==> config.mk <==
export PLATFORM = ihp-sg13g2
export DESIGN_NAME = line_goal_tracker
export DESIGN_NICKNAME = d
export VERILOG_FILES = /design/src/rtl/line_goal_tracker.sv
export SDC_FILE = /design/constraint.sdc
export NUM_CORES = 1
export LEC_CHECK = 0
export ABC_AREA = 1
export BUFFER_PORTS_ARGS = -buffer_cell sg13g2_buf_2
export CAP_MARGIN = 20
export CORE_UTILIZATION = 55
export CTS_BUF_LIST = sg13g2_buf_8
export DETAILED_ROUTE_END_ITERATION = 7
export PLACE_DENSITY = 0.8
export SLEW_MARGIN = 20
export SYNTH_ARGS = -nofsm -noshare
export SYNTH_HDL_FRONTEND = slang
export SYNTH_SLANG_ARGS = --single-unit
==> constraint.sdc <==
create_clock -name clock -period 2.05 [get_ports clock]
set_input_delay 0.1025 -clock clock [delete_from_list [all_inputs] [get_ports clock]]
set_output_delay 0.1025 -clock clock [all_outputs]
set_load 0.005 [all_outputs]
==> src/rtl/line_goal_tracker.sv <==
// line_goal_tracker: turns a "drive N crossings" command into a motor enable
// window, tracking the black-line crossing count from the crossing-counter
// stage. Reports done on reaching the goal and faults on count discontinuity.
// Optional stall watchdog is built when the macro STALL_WATCHDOG_EN is defined.
module line_goal_tracker #(
    parameter int STALL_CYCLES = 50000000,
    parameter int STALL_W      = 26
) (
    input  logic       clock,
    input  logic       reset,
    input  logic [7:0] conteo,
    input  logic       cmd_valid,
    input  logic [7:0] cmd_target,
    output logic       cmd_ready,
    input  logic       abort,
    input  logic       done_ack,
    output logic       motor_en,
    output logic       busy,
    output logic       done,
    output logic       fault,
    output logic [1:0] fault_code,
    output logic [7:0] progress
);

    localparam logic [1:0] S_IDLE  = 2'd0;
    localparam logic [1:0] S_RUN   = 2'd1;
    localparam logic [1:0] S_DONE  = 2'd2;
    localparam logic [1:0] S_FAULT = 2'd3;

    localparam logic [1:0] FC_NONE  = 2'b00;
    localparam logic [1:0] FC_JUMP  = 2'b01;
    localparam logic [1:0] FC_STALL = 2'b10;

    // The stall counter must be able to represent its terminal value.
    if (STALL_CYCLES < 1 || longint'(STALL_CYCLES) > (64'd1 << STALL_W)) begin : g_bad_stall_cfg
        $error("line_goal_tracker: STALL_W too small for STALL_CYCLES");
    end

    logic [1:0] state;
    logic [7:0] base;
    logic [7:0] target_r;
    logic [7:0] prev;

    logic [7:0] progress_next;
    logic       step;
    logic       jump;
    logic       goal;
    logic       stall_hit;
    logic       accept;

    assign cmd_ready = (state == S_IDLE);
    assign accept    = cmd_valid && cmd_ready;

    // Per-cycle evaluation of count movement and goal distance.
    always_comb begin
        // NOTE: every combinational output gets a default first so no latch is inferred.
        progress_next = conteo - base;
        step          = (conteo == prev + 8'd1);
        jump          = (conteo != prev) && !step;
        goal          = (progress_next >= target_r);
    end

`ifdef STALL_WATCHDOG_EN
    logic [STALL_W-1:0] stall_cnt;

    assign stall_hit = (state == S_RUN) && !step &&
                       (stall_cnt == STALL_W'(STALL_CYCLES - 1));

    // Stall counter: restarts on RUN entry and on each forward crossing.
    always_ff @(posedge clock) begin
        if (reset) begin
            stall_cnt <= '0;
        end else if (accept) begin
            stall_cnt <= '0;
        end else if (state == S_RUN) begin
            stall_cnt <= step ? '0 : stall_cnt + 1'b1;
        end
    end
`else
    assign stall_hit = 1'b0;
`endif

    // Run control FSM and all registered outputs.
    always_ff @(posedge clock) begin
        if (reset) begin
            // NOTE: sequential state uses non-blocking assignments so every register samples pre-edge values.
            state      <= S_IDLE;
            base       <= '0;
            target_r   <= '0;
            prev       <= '0;
            motor_en   <= 1'b0;
            busy       <= 1'b0;
            done       <= 1'b0;
            fault      <= 1'b0;
            fault_code <= FC_NONE;
            progress   <= '0;
        end else begin
            prev <= conteo;
            case (state)
                S_IDLE: begin
                    if (accept) begin
                        progress <= '0;
                        if (cmd_target == 8'd0) begin
                            state <= S_DONE;
                            done  <= 1'b1;
                        end else begin
                            state    <= S_RUN;
                            base     <= conteo;
                            target_r <= cmd_target;
                            motor_en <= 1'b1;
                            busy     <= 1'b1;
                        end
                    end
                end
                S_RUN: begin
                    progress <= progress_next;
                    if (abort) begin
                        state    <= S_IDLE;
                        motor_en <= 1'b0;
                        busy     <= 1'b0;
                    end else if (jump) begin
                        state      <= S_FAULT;
                        motor_en   <= 1'b0;
                        busy       <= 1'b0;
                        fault      <= 1'b1;
                        fault_code <= FC_JUMP;
                    end else if (goal) begin
                        state    <= S_DONE;
                        motor_en <= 1'b0;
                        busy     <= 1'b0;
                        done     <= 1'b1;
                    end else if (stall_hit) begin
                        state      <= S_FAULT;
                        motor_en   <= 1'b0;
                        busy       <= 1'b0;
                        fault      <= 1'b1;
                        fault_code <= FC_STALL;
                    end
                end
                S_DONE: begin
                    if (done_ack) begin
                        state <= S_IDLE;
                        done  <= 1'b0;
                    end
                end
                default: begin
                    if (done_ack) begin
                        state      <= S_IDLE;
                        fault      <= 1'b0;
                        fault_code <= FC_NONE;
                    end
                end
            endcase
        end
    end

endmodule

After elaboration in Yosys (flattened, before gate mapping):

Index checks and enable logic that the tools add are counted.

* add/subtract/negate cells: 2
* multipliers: 0
* divide/modulo/power cells: 0
* order comparisons: 1
* eq/ne operators: 13
* shift operators: 0
* mux-type cells: 28
* bitwise logic cells: 2
* reduce and logical (&&, ||, !) cells: 16

Operator list (number)
* 2-bit 2-to-1 mux: 8
* 8-bit case mux with 2 select lines: 1
* 1-bit 2-to-1 mux: 13
* 2-bit inequality test, second input constant: 6
* 8-bit by 1-bit adder with 8-bit output, second input constant: 1
* 8-bit equality test: 1
* 8-bit >= comparator: 1
* 8-bit zero test: 1
* 8-bit 2-to-1 mux: 1
* 8-bit inequality test: 1
* 2-bit case mux with 2 select lines: 2
* 4-bit AND reduction: 2
* 8-bit subtractor: 1
* 7-bit AND reduction: 1
* 3-bit AND reduction: 2
* 3-bit nonzero test: 2
* 2-bit by 1-bit inequality test with 1-bit output, second input constant: 2
* 4-bit inequality test, second input constant: 1
* 1-bit case mux with 2 select lines: 2
* 2-bit nonzero test: 2
* 1-bit case mux with 3 select lines: 1
* 2-bit by 1-bit equality test with 1-bit output, second input constant: 1
* 2-bit equality test, second input constant: 1
* 1-bit logical AND: 2
* 5 further kinds: 6

* register bits after elaboration: 39
* bits in latches: 0
* RAM bits: 0
* ROM bits: 0
* output and inout port bits: 15
* logic and storage cells: 71
* memories kept: 0

Longest topological paths before layout:

* word-level depth: 7
* mapped depth: 21
* gate-level depth less buffers: 21

Worst setup path before layout:

No wires, ideal clock.

* path type: reg-to-reg
* start: register base[1]
* end: register state[0]
* setup time: 0.118 ns
* arrival time: 1.360 ns
* required time: 1.932 ns
* setup slack: 0.572 ns
* stages on the path, launching flop included: 20
* period minus slack after synthesis: 1.478 ns
* path through: dfrbpq_1 > inv_4 > nand2_2 > inv_2 > a21oi_2 > nand2_2 > nand3_1 > nand2_2 > nand2_2 > nand2_2 > nand2_2 > and2_1 > nand2_1 > nor2b_1 > nand2_1 > nand3_1 > nand3_1 > nand2_1 > nand2_1 > nor2b_1

* cells in the longest elaborated chain, start to end: 4

Ends and longest elaborated chain
* start, declared: line 40 `logic [7:0] base;`
* start signal, assigned: line 108 `base <= conteo;`
* 8-bit subtractor: line 57 `progress_next = conteo - base;`
* 8-bit >= comparator: line 60 `goal = (progress_next >= target_r);`
* 4-bit inequality test (no source line)
* 3-bit AND reduction (no source line)
* end signal, assigned: line 87 `state <= S_IDLE;`
* end signal, assigned: line 104 `state <= S_DONE;`
* end signal, assigned: line 107 `state <= S_RUN;`
* end, declared: line 39 `logic [1:0] state;`

No other way between the ends.
A chain may end at the register's enable or synchronous reset.

Worst setup path in the final report:

Same ends and word-level chain as after synthesis.

==> results.py <==
metrics = {
    "synthesis": {
        "synth-simple-area-share_pct": 26.6,
        "avgSynthCellArea_um2": 13.5,
        "synth_comb_area_leader": "simple AND/OR/NAND/NOR gates",
        "netlist_area_mm2": 0.00409,
        "synth-main-ff-cell": "dfrbpq_1",
        "syn_inst": 302,
        "synth_top_cell_area_share_pct": 44.3,
        "ys_warn_count": 1,
        "synthTopCellsByCount": "nand2_1 (51), dfrbpq_1 (37), a21oi_1 (36), inv_1 (36), o21ai_1 (25)",
        "synth_xor_area_share_pct": 6.74,
        "synth.most_common_cell": "nand2_1",
        "synth_seq_cells": 37,
        "ys_seq_area_share_pct": 44.3,
        "yosysTopAreaCell": "dfrbpq_1",
        "synth.area.top_cells": "dfrbpq_1 (44%), nand2_1 (9.0%), a21oi_1 (8.0%)",
        "synth_mux_area_share_pct": 0,
        "synth.distinct_cells": 26,
        "synth_compound_area_share_pct": 14.2,
    },
    "clock_network": {
        "postCtsSetupBuffers": 0,
        "clk_latency_ps": 170,
        "cts_tree": "built",
        "clock-sinks": 37,
        "h-tree-depth": 3,
        "hold_buffers": 0,
        "clkTransAtPathRegs_ps": 30,
        "cts_buffers": 9,
        "cts_resized": 0,
        "cts_root_buffer": "buf_8",
        "clockBufferDepth": 2,
    },
    "drt": {
        "drt_wl_total_um": 7150,
        "dr_wl_metal3_um": 2970,
        "wl_per_cell_um": 18.7,
        "wl_metal4_um": 219,
        "via_per_inst": 5.17,
        "wl_metal2_um": 3960,
        "drt_iter0_drc": 60,
        "drcViolationCount": 0,
        "routed-via-count": 1980,
        "ant_nets": 0,
        "firstDrtPassIters": 4,
    },
    "setup_path": {
        "critPathKind": "flip-flop to flip-flop",
        "cp.required_ps": 2110,
        "start_kind": "flip-flop",
        "r2r-end": "state[0]$_SDFFE_PP0P_",
        "endpoint_kind": "flip-flop",
        "worstReg2RegStart": "base[1]$_SDFFE_PP0P_",
        "rrSetupSlack_ps": 340,
        "critPathMaxFanout": 5,
        "ff2ff_path_depth": 18,
        "worstPathArrival_ps": 1760,
    },
    "floorplan": {
        "core_mm2": 0.00715,
        "die_y_um": 121,
        "num_rows": 22,
        "start_util_pct": 57.3,
        "pin_count": 36,
        "die_w_um": 121,
        "dieArea_mm2": 0.0147,
        "tap_cells": 0,
    },
    "power_and_ir_drop": {
        "power_density_mw_per_mm2": 439,
        "max-vdd-ir-drop_mv": 7.80,
        "p_leak_nw": 161,
    },
    "timing": {
        "max_freq_mhz": 586,
        "tns_ps": 0,
        "setup_viol": 0,
        "finClkSkew_ps": 1.65,
        "post-route-min-period_ps": 1710,
        "maxSlewViolCount": 0,
        "hold_viol_final": 0,
        "fin_ws_ps": 345,
        "timing.final.crit_share_pct": 83.2,
        "max-slew-margin-rel_pct": 90.5,
        "rsz0062_at_grt": "no",
        "drv_fanout": 0,
        "worst_pin_slew_ps": 239,
    },
    "global_routing": {
        "grt_pass1_wl_um": 11600,
        "antenna_found_initial": 0,
        "grt_pass1_vias": 2006,
        "grt_overflow": 0,
        "grt_max_degree": 9,
        "grt_use_total_pct": 7.11,
    },
    "outcome": {
        "status": "finished clean",
    },
    "worst_hold_path": {
        "holdPathStages": 2,
        "hp-start": "reset",
        "hold_end": "progress[1]$_SDFFE_PP0P_",
        "min_path_type": "input pin to flip-flop",
    },
    "layout": {
        "nets": 403,
        "syn2layout_area_growth_pct": 19.3,
        "drive_above_1_share_pct": 16.7,
        "antenna_cells": 0,
    },
    "place": {
        "pre_cts_slack_ps": 370,
        "hpwlAfterDp_um": 5870,
        "place.port_buffers": 34,
        "gp_congestion": 0.502,
    },
    "flow_run": {
        "cap_violations": 0,
    },
}
flip-flops by register name (all words and copies together) (netlist names):
signal / cells
base: 8
prev: 8
progress: 8
target_r: 8
state: 2
busy: 1
done: 1
fault_code: 1
worst max-delay path by stage:
stage	start	endpoint	slack, ps	depth (start not counted)
after floorplan	base[1]$_SDFFE_PP0P_	state[0]$_SDFFE_PP0P_	570	19
after global placement	base[1]$_SDFFE_PP0P_	state[0]$_SDFFE_PP0P_	470	19
after detailed placement	base[1]$_SDFFE_PP0P_	state[1]$_SDFFE_PP0P_	370	18
after CTS	base[1]$_SDFFE_PP0P_	state[1]$_SDFFE_PP0P_	350	18
after global routing	base[1]$_SDFFE_PP0P_	state[1]$_SDFFE_PP0P_	190	19
final	base[1]$_SDFFE_PP0P_	state[0]$_SDFFE_PP0P_	340	18
final cells by class:
| class | count | area [µm²] |
|---|---|---|
| Fill cell | 396 | 2260 |
| Multi-Input combinational cell | 211 | 1950 |
| Sequential cell | 37 | 1810 |
| Timing Repair Buffer | 44 | 381 |
| Tie cell | 38 | 276 |
| Inverter | 41 | 240 |
| Clock buffer | 9 | 212 |
| Clock inverter | 3 | 16.3 |
layer usage:
layer	global-route usage [%]	share of wire [%]
Metal4	0.0969	3.1
Metal5	0	0
Metal3	10.9	42
Metal2	18.4	55
stage by stage:
stage / cells / utilization, % / area (µm²) / power, W / hold WS, ps
after floorplan: 338 / - / 4350 / 0.00149 / 187
after global placement: 371 / 65.1 / 4650 / 0.00162 / 237
after detailed placement: 371 / 65.1 / 4650 / 0.00163 / 245
after CTS: 383 / 68.3 / 4880 / 0.00216 / 67.1
after global routing: 383 / 68.3 / 4880 / 0.00226 / 61.0
final: 383 / 68.3 / 4880 / 0.00215 / 71.3
logic make-up (layout without fill, tap and decap cells):
kind of cell	Yosys count	count (layout)
and+or+nand+nor	129	129
xor gates and xnor gates	19	19
other	2	38
buffers and inverters	52	97
AOI/OAI and AO/OA	63	63
DFF	37	37
cells in the final DEF (no fill, tap or decap):
cell / count
nor2_1: 19
nor2b_1: 10
inv_4: 2
inv_1: 39
nand2b_1: 6
buf_2: 34
tielo: 1
inv_2: 3
nor4_1: 3
nand2_1: 51
xnor2_1: 16
and3_1: 2
a21o_1: 1
o21ai_1: 25
xor2_1: 3
nand3_1: 18
and2_1: 3
buf_8: 9
nand2_2: 13
nand2b_2: 1
nand4_1: 1
nor2_2: 1
tiehi: 37
dfrbpq_1: 37
buf_1: 10
nor3_1: 1
a21oi_1: 36
a21oi_2: 1
power by group:
group          switching (W)  total [W]  internal (W)
clock network       0.000192   0.000519      0.000326
logic               0.000275   0.000467      0.000192
registers          0.0000426    0.00116       0.00112
worst max-delay path, cell delays in order (launching register included):
cell and delay (ps):
dfrbpq_1 230, inv_4 50, nand2_2 40, inv_2 30
a21oi_2 90, nand2_2 70, nand3_1 90, nand2_2 90
xnor2_1 150, nand2b_1 130, nand2_2 50, nor2_2 30
nor2b_1 50, nand2_1 50, nand3_1 60, nand3_1 180
nand2_1 90, nand2_1 60, nor2b_1 70
No activity file was read; power rests on OpenSTA's default activity.
